**config.mk**
```make
export PLATFORM = ihp-sg13g2
export DESIGN_NAME = coralnpu_irq_arbiter
export DESIGN_NICKNAME = d
export VERILOG_FILES = /design/src/rtl/coralnpu_irq_arbiter.sv
export SDC_FILE = /design/constraint.sdc
export NUM_CORES = 1
export LEC_CHECK = 0
export ABC_AREA = 1
export BUFFER_PORTS_ARGS = -buffer_cell sg13g2_buf_2
export CAP_MARGIN = 5
export CORE_MARGIN = 22
export CORE_UTILIZATION = 45
export CTS_CLUSTER_SIZE = 4
export DETAILED_ROUTE_END_ITERATION = 8
export PLACE_DENSITY = 0.75
export SYNTH_ARGS = -nofsm -noshare
export SYNTH_HDL_FRONTEND = slang
export SYNTH_SLANG_ARGS = --single-unit
```
**constraint.sdc**
```tcl
create_clock -name clk -period 1.1 [get_ports clk]
set_input_delay 0.11 -clock clk [delete_from_list [all_inputs] [get_ports clk]]
set_output_delay 0.11 -clock clk [all_outputs]
set_load 0.1 [all_outputs]
```
**src/rtl/coralnpu_irq_arbiter.sv**
```systemverilog
// Interrupt arbiter for the CoralNPU core.
// Collects edge- or level-mode sources into a pending vector, picks the lowest
// eligible index and drives a single registered irq with a claim/complete handshake.
// A three-state FSM (idle / asserting / in service) owns irq and busy; protocol
// misuse raises a sticky err that only reset clears.
module coralnpu_irq_arbiter #(
  parameter int unsigned NUM_SRC = 8,
  parameter int unsigned ID_W    = $clog2(NUM_SRC)
) (
  input  logic               clk,
  input  logic               reset,
  input  logic [NUM_SRC-1:0] src,
  input  logic [NUM_SRC-1:0] src_en,
  input  logic [NUM_SRC-1:0] src_edge,
  input  logic               halted,
  input  logic               fault,
  input  logic               wfi,
  output logic               irq,
  input  logic               claim,
  output logic [ID_W-1:0]    claim_id,
  input  logic               complete,
  input  logic [ID_W-1:0]    complete_id,
  output logic               busy,
  output logic [NUM_SRC-1:0] pending,
  output logic               wake,
  output logic               err
);

  typedef enum logic [1:0] {
    StIdle    = 2'd0,
    StAssert  = 2'd1,
    StService = 2'd2
  } state_e;

  state_e state_q, state_d;

  logic [NUM_SRC-1:0] src_prev_q;
  logic [NUM_SRC-1:0] pending_q, pending_d;
  logic [ID_W-1:0]    claim_id_q, claim_id_d;
  logic [ID_W-1:0]    insvc_q, insvc_d;
  logic               wake_q, wake_d;
  logic               err_q, err_d;

  logic [NUM_SRC-1:0] rise;
  logic [NUM_SRC-1:0] claim_clr;
  logic [NUM_SRC-1:0] insvc_mask;
  logic [NUM_SRC-1:0] eligible;
  logic [ID_W-1:0]    winner;
  logic               any_elig;
  logic               claim_ok;
  logic               complete_ok;

  // A claim only counts while asserting; a complete only while servicing that id.
  assign claim_ok    = claim && (state_q == StAssert);
  assign complete_ok = complete && (state_q == StService) && (complete_id == insvc_q);

  // Per-source decode: rising edges, claim clear targets and the in-service mask.
  always_comb begin
    rise       = src & ~src_prev_q;
    claim_clr  = '0;
    insvc_mask = '0;
    for (int i = 0; i < NUM_SRC; i++) begin
      claim_clr[i]  = claim_ok && (claim_id_q == ID_W'(i));
      insvc_mask[i] = (state_q == StService) && (insvc_q == ID_W'(i));
    end
  end

  // Next pending vector: level bits follow src, edge bits latch until claimed.
  always_comb begin
    pending_d = '0;
    for (int i = 0; i < NUM_SRC; i++) begin
      if (src_edge[i]) begin
        // A fresh edge in the claim cycle keeps the bit set.
        pending_d[i] = (pending_q[i] && !claim_clr[i]) || rise[i];
      end else begin
        pending_d[i] = src[i];
      end
    end
  end

  // Eligibility and fixed lowest-index-first priority.
  always_comb begin
    eligible = pending_q & src_en & ~insvc_mask;
    any_elig = |eligible;
    winner   = '0;
    for (int i = NUM_SRC - 1; i >= 0; i--) begin
      if (eligible[i]) begin
        winner = ID_W'(i);
      end
    end
  end

  // FSM next state plus the claim id and in-service id that ride along with it.
  always_comb begin
    state_d    = state_q;
    claim_id_d = claim_id_q;
    insvc_d    = insvc_q;
    unique case (state_q)
      StIdle: begin
        if (any_elig && !halted && !fault) begin
          state_d    = StAssert;
          claim_id_d = winner;
        end
      end
      StAssert: begin
        if (claim) begin
          // Claim wins over a same-cycle abandon; the core already took the id.
          state_d = StService;
          insvc_d = claim_id_q;
        end else if (!any_elig || halted || fault) begin
          state_d = StIdle;
        end else begin
          claim_id_d = winner;
        end
      end
      StService: begin
        if (complete_ok) begin
          state_d = StIdle;
        end
      end
      default: begin
        state_d = StIdle;
      end
    endcase
  end

  // Registered side outputs: wake request and sticky protocol error.
  always_comb begin
    wake_d = wfi && any_elig;
    err_d  = err_q
           || (claim && (state_q != StAssert))
           || (complete && !complete_ok);
  end

  // All state, synchronously reset.
  always_ff @(posedge clk) begin
    if (reset) begin
      state_q    <= StIdle;
      src_prev_q <= '0;
      pending_q  <= '0;
      claim_id_q <= '0;
      insvc_q    <= '0;
      wake_q     <= 1'b0;
      err_q      <= 1'b0;
    end else begin
      state_q    <= state_d;
      src_prev_q <= src;
      pending_q  <= pending_d;
      claim_id_q <= claim_id_d;
      insvc_q    <= insvc_d;
      wake_q     <= wake_d;
      err_q      <= err_d;
    end
  end

  assign irq      = (state_q == StAssert);
  assign busy     = (state_q == StService);
  assign claim_id = claim_id_q;
  assign pending  = pending_q;
  assign wake     = wake_q;
  assign err      = err_q;

endmodule

```
==> metrics.md, run 1 <==
| Metric | Value |
|---|---|
| Status | `finished with violations` |
| Failing checks | `negative setup slack` |
| Mapped Cells | `~170` |
| Fillers | `between 300 and 400` |
| Hold Vio Cnt, Final | `0` |
| Netlist cell types | `22` |
| Vias | `between 1,000 and 1,500` |
| Worst-margin pin slew | `221 ps` |
| # DRC | `0` |
| Final Critical Period | `approximately 1100 ps` |
| Worst EP required | `1190 ps` |
| Most common cell in the netlist | `nand2_1` |
| Crit path kind | `flop to flop` |
| Synth top area share | `49.8%` |
| Fmax | `881 MHz` |
| Share of layout cells above drive strength 1 | `35.6%` |
| Final Slew Violations | `0` |
| Tap cells | `0` |
| Top cells by area, synth | `dfrbpq_1 (50%), nand2_1 (12%), nand3_1 (6.4%), a21oi_1 (5.7%), nor2b_1 (3.9%)` |
| Max-fanout violation count | `0` |
| Post-layout util | `63.3%` |
| Rel. slew slack | `between 90% and 100%` |
| DRT antenna net count | `0` |
| CP endpoint kind | `flop` |
| Skew final | `4.77 ps` |
| RSZ-0062 raised after global routing | `true` |
| Worst slack, placed | `-48.8 ps` |
| RePlAce Congestion | `between 0.5 and 0.6` |
| Clock sink total | `26` |
| Metal2 WL | `~3000 um` |
| Post-DP HPWL | `~4300 um` |
| Maximum fanout along the worst path | `5` |
| Global-route wire length before repair | `8230 um` |
| Clock Path Buffers | `2` |
| Max-cap viol count | `0` |
| Main synth FF type | `dfrbpq_1` |
| Row count | `19` |
| Initial DRC count | `roughly 60` |
| Min setup slack post-route | `-35.0 ps` |
| Root Buffer | `buf_4` |
| Worst hold margin | `just over 60 ps` |
| Top cells by count, synth | `nand2_1 (44), dfrbpq_1 (26), nand3_1 (18)` |
| Setup TNS | `-83.6 ps` |
| Fin nets | `around 300` |
| Die ar. | `around 14,000 um2` |
| Yosys warning total | `1` |
| CTS tree | `built` |
| Core area | `~5400 um2` |
| Arrival @ worst endpoint | `~1200 ps` |
| Starting Density | `a little under half` |
| Die Y | `119 um` |
| CTS Buf Count | `5` |
| FF+latch count, synth | `26` |
| Clk Latency, worst-skew pair | `about 200 ps` |
| Total global routing overflow | `0` |
| Number of I/O port buffers | `48` |
| DR WL Metal4 | `between 90 and 100 um` |
| I/O pins | `49` |
| Synth-to-layout area growth | `33.0%` |
| Pin count of the biggest net entering global routing | `9` |
| Mapped cell area | `2560 um2` |
| Average cell area after synthesis | `14.7 um2` |
| Wirelength per Cell | `between 15 and 20 um` |
| Max VDD drop | `just under 0.005 V` |
| Gr usage total | `under 10%` |
| Startpoint Class | `flop` |
| Initial antenna violation count | `0` |
| Die W | `between 100 and 150 um` |
| Drt pass-1 iters | `4` |
| WL final | `approximately 5300 um` |
| Metal3 Routed Length | `between 2000 and 2500 um` |
| Sequential area share after synthesis | `49.8%` |
| H-tree depth | `2` |
| PD cells | `approximately 610 nW/um2` |
| Vias in the first global route | `between 1,000 and 1,500` |
| Yosys top cell by area | `dfrbpq_1` |
| Worst min path class | `primary input to flop` |
| Final total power | `2.09 mW` |
| Leak | `between 100 and 150 nW` |
| Fin crit share | `103%` |
| N_diodes | `0` |
| Setup-failing EPs final | `3` |
| Reg clk slew, reported paths | `about 50 ps` |
| DR vias/cell | `4.76` |
## cell families (layout without fill, tap and decap cells)
family | Yosys count | after routing | share of synthesized area, %
buffers and inverters | 16 | 84 | 3.83
DFF | 26 | 26 | 49.8
AOI/OAI and AO/OA | 19 | 19 | 6.74
other | 1 | 26 | 0.284
and+or+nand+nor | 109 | 109 | 37.7
xor gates and xnor gates | 3 | 3 | 1.70
## through the flow
stage	instance area (um2)	instances
floorplan	2770	199
global placement	3230	250
detailed placement	3230	250
CTS	3370	263
global route	3400	267
finish	3400	267
## cells in the final DEF (no fill, tap or decap), types with 2 or more instances in the layout
cell type and count:
buf_4 5, inv_1 13, dfrbpq_1 14, nor2b_1 10, nor3_2 2, nor2_2 8, nand2_1 41, nand2b_2 6
buf_1 15, nand3_1 18, nor2_1 9, a21oi_1 16, nand2_2 9, inv_2 2, o21ai_1 3, dfrbpq_2 12
buf_2 48, nor2b_2 2, tiehi 26, xnor2_1 3
## critical path: stages (launching register included)
cell      delay (ps)
dfrbpq_2         200
inv_4             30
nand2_2           70
nor2_2           130
nand2b_1          90
nand2b_2          50
nand2_2           60
nor2_2            70
nand2_2           60
nand3_1          100
inv_2             70
nor2_2            60
nor3_2            40
## area by class of cell
| cell class | instances | area, um2 | share of cell area [%] |
|---|---|---|---|
| inverter | 14 | 85.3 | 2.51 |
| clock inverter | 2 | 10.9 | 0.320 |
| sequential | 26 | 1300 | 38.1 |
| tie | 26 | 189 | 5.55 |
| multi-input combinational | 131 | 1200 | 35.4 |
| clock buffer | 5 | 72.6 | 2.13 |
| timing repair buffer | 63 | 544 | 16.0 |
## layer usage
layer	part of all wire, %	up-vias	GRT usage, %
Metal5	0	-	0
Metal4	1.7	0	0
Metal3	43	17	8.32
Metal2	55	520	13.8
Metal1	-	735	-
## sequential cells by signal (all words and copies together), names as in the netlist
name and cells:
state_q 2, insvc_q 3, src_prev_q 8, wake 1
err 1, pending 8, claim_id 3
## final timing paths
kind                                         startpoint                  endpoint  slack [ps]  cells after the start
worst min-delay path                             src[2]  src_prev_q[2]$_SDFF_PP0_          60                      2
worst max register to register  state_q[0]$_SDFFE_PP0P_  claim_id[2]$_SDFFE_PP0P_         -30                     12
worst max-delay path            state_q[0]$_SDFFE_PP0P_  claim_id[2]$_SDFFE_PP0P_         -30                     12
worst min register to register    pending[7]$_SDFF_PP0_     pending[7]$_SDFF_PP0_         320                      2
## report_power, final
group / total (mW) / switching (mW) / internal (mW)
clock: 0.377 / 0.203 / 0.174
combinational: 0.342 / 0.230 / 0.112
sequential: 1.37 / 0.0264 / 1.34
## timing repair
item                       CTS  global route
setup endpoints to repair    3             5
hold buffers                 0             0
gates resized for setup      4             1
gates cloned                 0             0
pin swaps                    3             4
setup buffers                6             5
(Power assumes the default switching activity.)
==> run 2, diff against run 1 <==
--- a/config.mk
+++ b/config.mk
@@ -12,6 +12,7 @@
 export CORE_UTILIZATION = 45
 export CTS_CLUSTER_SIZE = 4
 export DETAILED_ROUTE_END_ITERATION = 8
+export MAX_ROUTING_LAYER = Metal4
 export PLACE_DENSITY = 0.75
 export SYNTH_ARGS = -nofsm -noshare
 export SYNTH_HDL_FRONTEND = slang
==> metrics.md, run 2 (synthesis results as in run 1) <==
| Metric | Value |
|---|---|
| Status | `finished with violations` |
| Failing checks | `negative setup slack` |
| Post-DP HPWL | `4340 um (unchanged)` |
| Reg clk slew, reported paths | `50 ps (about the same)` |
| Metal3 Routed Length | `2310 um (+0.17%)` |
| Core area | `5380 um2 (unchanged)` |
| Wirelength per Cell | `19.8 um (-0.47%)` |
| Vias in the first global route | `1,347 (+0.22%)` |
| Worst hold margin | `61.0 ps (-0.101 ps)` |
| I/O pins | `49 (unchanged)` |
| Worst EP required | `1190 ps (about the same)` |
| Global-route wire length before repair | `8240 um (about the same)` |
| Skew final | `4.83 ps (+0.0633 ps)` |
| Setup-failing EPs final | `3 (unchanged)` |
| DR vias/cell | `4.77 (about the same)` |
| Most common cell after layout, fill and taps aside | `buf_2` |
| Crit path kind | `flop to flop` |
| Worst min path class | `primary input to flop` |
| Rel. slew slack | `91.2% (about the same)` |
| Vias | `1,273 (+0.079%)` |
| Fmax | `883 MHz (+0.26%)` |
| Maximum fanout along the worst path | `5 (unchanged)` |
| Gr usage total | `7.46% (+2.1 points)` |
| RePlAce Congestion | `0.643 (+24%)` |
| Design area | `3400 um2 (unchanged)` |
| PD cells | `614 nW/um2 (about the same)` |
| Root Buffer | `buf_4` |
| Max VDD drop | `0.00488 V (-0.18%)` |
| Fillers | `305 (unchanged)` |
| Final Critical Period | `1130 ps (-2.96 ps)` |
| CP endpoint kind | `flop` |
| Fin nets | `301 (unchanged)` |
| Leak | `137 nW (unchanged)` |
| Clock Path Buffers | `2 (unchanged)` |
| Max-fanout violation count | `0 (unchanged)` |
| RSZ-0062 raised after global routing | `true` |
| Top cell family by delay on the critical path | `simple AND/OR/NAND/NOR gates` |
| Total global routing overflow | `0 (unchanged)` |
| Hold_buf cts | `0 (unchanged)` |
| Die ar. | `14,300 um2 (unchanged)` |
| Initial DRC count | `70 (+15%)` |
| Pin count of the biggest net entering global routing | `9 (unchanged)` |
| Hold Vio Cnt, Final | `0 (unchanged)` |
| Share of layout cells above drive strength 1 | `35.6% (unchanged)` |
| H-tree depth | `2 (unchanged)` |
| Final Slew Violations | `0 (unchanged)` |
| DR WL Metal4 | `48 um (-48%)` |
| Top layer in use | `Metal4` |
| CTS Buf Count | `5 (unchanged)` |
| Number of I/O port buffers | `48 (unchanged)` |
| Startpoint Class | `flop` |
| Worst-margin pin slew | `221 ps (+0.855 ps)` |
| # DRC | `0 (unchanged)` |
| Worst slack, placed | `-48.8 ps (unchanged)` |
| Clk Latency, worst-skew pair | `200 ps (about the same)` |
| Clock sink total | `26 (unchanged)` |
| Drt pass-1 iters | `4 (unchanged)` |
| Tap cells | `0 (unchanged)` |
| Slowest stage cell, crit path | `dfrbpq_2` |
| WL final | `5290 um (-0.47%)` |
| CTS tree | `built` |
| Die Y | `119 um (unchanged)` |
| Highest-count cells in the layout ignoring fill and taps | `buf_2 (48), nand2_1 (41), tiehi (26)` |
| Initial antenna violation count | `0 (unchanged)` |
| Die W | `119 um (unchanged)` |
| Synth-to-layout area growth | `33.0% (unchanged)` |
| Placed cell areas | `3230 um2 (unchanged)` |
| CP bufs+invs | `2 (unchanged)` |
| Min setup slack post-route | `-32.0 ps (+2.96 ps)` |
| Worst-path cell chain | `inv_4 > nand2_2 > nor2_2 > nand2b_1 > nand2b_2 > nand2_2 > nor2_2 > nand2_2 > nand3_1 > inv_2 > nor2_2 > nor3_2` |
| Max-cap viol count | `0 (unchanged)` |
| Arrival @ worst endpoint | `1220 ps (about the same)` |
| CP max stage delay | `200 ps (about the same)` |
| Fin crit share | `103% (-0.27 points)` |
| Post-layout util | `63.3% (unchanged)` |
| DRT antenna net count | `0 (unchanged)` |
| N_diodes | `0 (unchanged)` |
| Row count | `19 (unchanged)` |
| Starting Density | `47.6% (unchanged)` |
| Metal2 WL | `2930 um (+0.51%)` |
## run 2: final timing paths
path,startpoint,to,slack [ps],cells past startpoint
max,state_q[0]$_SDFFE_PP0P_,claim_id[2]$_SDFFE_PP0P_,-30,12
min,src[2],src_prev_q[2]$_SDFF_PP0_,60,2
max reg2reg,state_q[0]$_SDFFE_PP0P_,claim_id[2]$_SDFFE_PP0P_,-30,12
min reg2reg,pending[7]$_SDFF_PP0_,pending[7]$_SDFF_PP0_,320,2
## run 2: metal layers
metal | global-route usage [%] | vias up
Metal2 | 13.7 | 529
Metal3 | 8.34 | 9
Metal4 | 0 | 0
Metal5 | - | -
Metal1 | - | 735
## run 2: repair_timing
action                                 CTS  global route
pin swaps                                3             4
gates resized for setup                  4             1
setup endpoints to repair                3             5
endpoints found under the hold margin    0             0
setup buffers                            6             5
## run 2: report_power, final
part	internal, mW	switching (mW)
combinational	0.112	0.230
sequential	1.34	0.0265
clock	0.174	0.205
## run 2: final cells by class
cell class	count	area [um2]	area share, %
Multi-Input combinational cell	131	1200	35.4
Inverter	14	85.3	2.51
Tie cell	26	189	5.55
Sequential cell	26	1300	38.1
Clock inverter	2	10.9	0.320
Clock buffer	5	72.6	2.13
Timing Repair Buffer	63	544	16.0
## run 2: through the flow
step | cells | setup TNS, ps | power, mW
after floorplan | 199 | -1260 | 1.61
after global placement | 250 | -39.0 | 1.71
after detailed placement | 250 | -111 | 1.72
after CTS | 263 | -44.3 | 2.10
after global routing | 267 | -510 | 2.17
final | 267 | -69.7 | 2.09
## run 2: worst reg2reg max path, delay by kind of cell, from the launching register on
family                 cells  stage delay, ps
and+or+nand+nor           10             730
DFF                        1             200
buffers and inverters      2             100
==> run 3, diff against run 2 <==
--- a/config.mk
+++ b/config.mk
@@ -14,6 +14,7 @@
 export DETAILED_ROUTE_END_ITERATION = 8
 export MAX_ROUTING_LAYER = Metal4
 export PLACE_DENSITY = 0.75
+export SETUP_SLACK_MARGIN = 0.3
 export SYNTH_ARGS = -nofsm -noshare
 export SYNTH_HDL_FRONTEND = slang
 export SYNTH_SLANG_ARGS = --single-unit
==> metrics.md, run 3 (synthesis results as in run 1) <==
| Metric | Value |
|---|---|
| RePlAce Congestion | `0.647 (+0.73%)` |
| Fillers | `288 (-5.6%)` |
| Worst min path class | `primary input to flop` |
| Setup TNS | `-69.1 ps (+0.556 ps)` |
| Maximum fanout along the worst path | `5 (unchanged)` |
| CTS tree | `built` |
| Arrival @ worst endpoint | `1220 ps (about the same)` |
| Die Y | `119 um (unchanged)` |
| Metal2 WL | `3180 um (+8.7%)` |
| Post-DP HPWL | `4400 um (+1.2%)` |
| Clk Latency, worst-skew pair | `200 ps (about the same)` |
| Leak | `127 nW (-6.8%)` |
| DRT antenna net count | `0 (unchanged)` |
| Share of layout cells above drive strength 1 | `37.2% (+1.7 points)` |
| Synth-to-layout area growth | `43.3%` |
| Setup-failing EPs final | `3 (unchanged)` |
| Max VDD drop | `0.00784 V (+61%)` |
| Worst EP required | `1190 ps (about the same)` |
| Worst hold margin | `61.5 ps (+0.456 ps)` |
| Clock sink total | `26 (unchanged)` |
| CP endpoint kind | `flop` |
| N_diodes | `0 (unchanged)` |
| RSZ-0062 raised after global routing | `true` |
| Core area | `5380 um2 (unchanged)` |
| Initial DRC count | `78 (+11%)` |
| Number of I/O port buffers | `48 (unchanged)` |
| Global-route wire length before repair | `8680 um (+5.3%)` |
| Hold Vio Cnt, Final | `0 (unchanged)` |
| WL final | `5600 um (+5.9%)` |
| Vias in the first global route | `1,405 (+4.3%)` |
| DR vias/cell | `4.74 (-0.48%)` |
| Post-layout util | `68.2% (+4.9 points)` |
| Die ar. | `14,300 um2 (unchanged)` |
| DR WL Metal4 | `103 um (+110%)` |
| Register Area | `1300 um2 (unchanged)` |
| Clock Path Buffers | `2 (unchanged)` |
| # DRC | `0 (unchanged)` |
| Starting Density | `47.6% (unchanged)` |
| Worst-margin pin slew | `219 ps (-2.26 ps)` |
| Highest-count cells in the layout ignoring fill and taps | `buf_2 (46), nand2_1 (39), tiehi (26), buf_1 (26), nand3_1 (18)` |
| Final Critical Period | `1130 ps (-1.89 ps)` |
| Reg clk slew, reported paths | `50 ps (about the same)` |
| Placed cell areas | `3230 um2 (unchanged)` |
| Total global routing overflow | `0 (unchanged)` |
| Row count | `19 (unchanged)` |
| Metal3 Routed Length | `2310 um (about the same)` |
| PD cells | `585 nW/um2 (-4.7%)` |
| Multi-input combinational cell area | `1220 um2 (+1.7%)` |
| Most common cell after layout, fill and taps aside | `buf_2` |
| Min setup slack post-route | `-30.1 ps (+1.89 ps)` |
| Failing checks | `negative setup slack` |
| Final total power | `2.14 mW (+2.7%)` |
| I/O pins | `49 (unchanged)` |
| Gr usage total | `7.78% (+0.32 points)` |
| CTS Buf Count | `5 (unchanged)` |
| Top layer in use | `Metal4` |
| Max-fanout violation count | `0 (unchanged)` |
| Skew final | `7.16 ps (+2.33 ps)` |
| Initial antenna violation count | `0 (unchanged)` |
| Startpoint Class | `flop` |
| Max-cap viol count | `0 (unchanged)` |
| Fin nets | `315 (+4.7%)` |
| Vias | `1,338 (+5.1%)` |
| Die W | `119 um (unchanged)` |
| Final Slew Violations | `0 (unchanged)` |
| Root Buffer | `buf_4` |
| Rel. slew slack | `91.3% (about the same)` |
| Crit path kind | `flop to flop` |
| Status | `finished with violations` |
| Pin count of the biggest net entering global routing | `9 (unchanged)` |
| Wirelength per Cell | `19.9 um (+0.30%)` |
| Drt pass-1 iters | `4 (unchanged)` |
| Fin crit share | `103% (-0.17 points)` |
| Design area | `3670 um2 (+7.7%)` |
| H-tree depth | `2 (unchanged)` |
| Fmax | `885 MHz (+0.17%)` |
| Tap cells | `0 (unchanged)` |
run 3: changes by cell type in the layout (fill, tap and decap cells not counted), sizes merged:
cell,change
buf,+15
run 3: worst paths after layout:
| path | from | end | slack [ps] | depth (start not counted) |
|---|---|---|---|---|
| max | state_q[0]$_SDFFE_PP0P_ | claim_id[2]$_SDFFE_PP0P_ | -30 | 11 |
| min | src[0] | src_prev_q[0]$_SDFF_PP0_ | 60 | 2 |
| max reg2reg | state_q[0]$_SDFFE_PP0P_ | claim_id[2]$_SDFFE_PP0P_ | -30 | 11 |
| min reg2reg | err$_SDFF_PP0_ | err$_SDFF_PP0_ | 310 | 2 |
run 3: report_power, final:
group	total (mW)	internal [mW]	switching [mW]
clock	0.396	0.184	0.212
combinational	0.379	0.140	0.239
sequential	1.37	1.34	0.0278
run 3: cell type report:
cell class,count,share of cell area (%)
Sequential cell,26,35.3
Multi-Input combinational cell,131,33.4
Timing Repair Buffer,77,21.1
Tie cell,26,5.15
Inverter,14,2.48
Clock buffer,6,2.18
Clock inverter,2,0.297
run 3: routing by layer:
metal	vias to the layer above	track usage (%)
Metal5	-	-
Metal4	0	0
Metal3	15	8.39
Metal2	560	14.7
Metal1	763	-
run 3: through the flow:
| step | worst slack, ps | instances |
|---|---|---|
| finish | -30.1 | 282 |
| floorplan | -130 | 199 |
| global placement | -8.30 | 249 |
| global route | -144 | 282 |
| detailed placement | -22.5 | 249 |
| CTS | -16.1 | 274 |
run 3: worst max-delay path, stage by stage (launching register included):
cell	delay, ps
dfrbpq_2	200
inv_4	30
buf_1	60
nand3_1	90
o21ai_1	140
nand2_2	80
nor2_2	70
nand2_2	70
nand3_1	110
inv_2	70
nor2_2	60
nor3_2	40
run 3: timing repair:
| item | in CTS | in global routing |
|---|---|---|
| pin swaps | 6 | 8 |
| setup endpoints to repair | 20 | 23 |
| resized for setup | 20 | 6 |
| hold buffers | 0 | 0 |
| setup buffers | 17 | 8 |
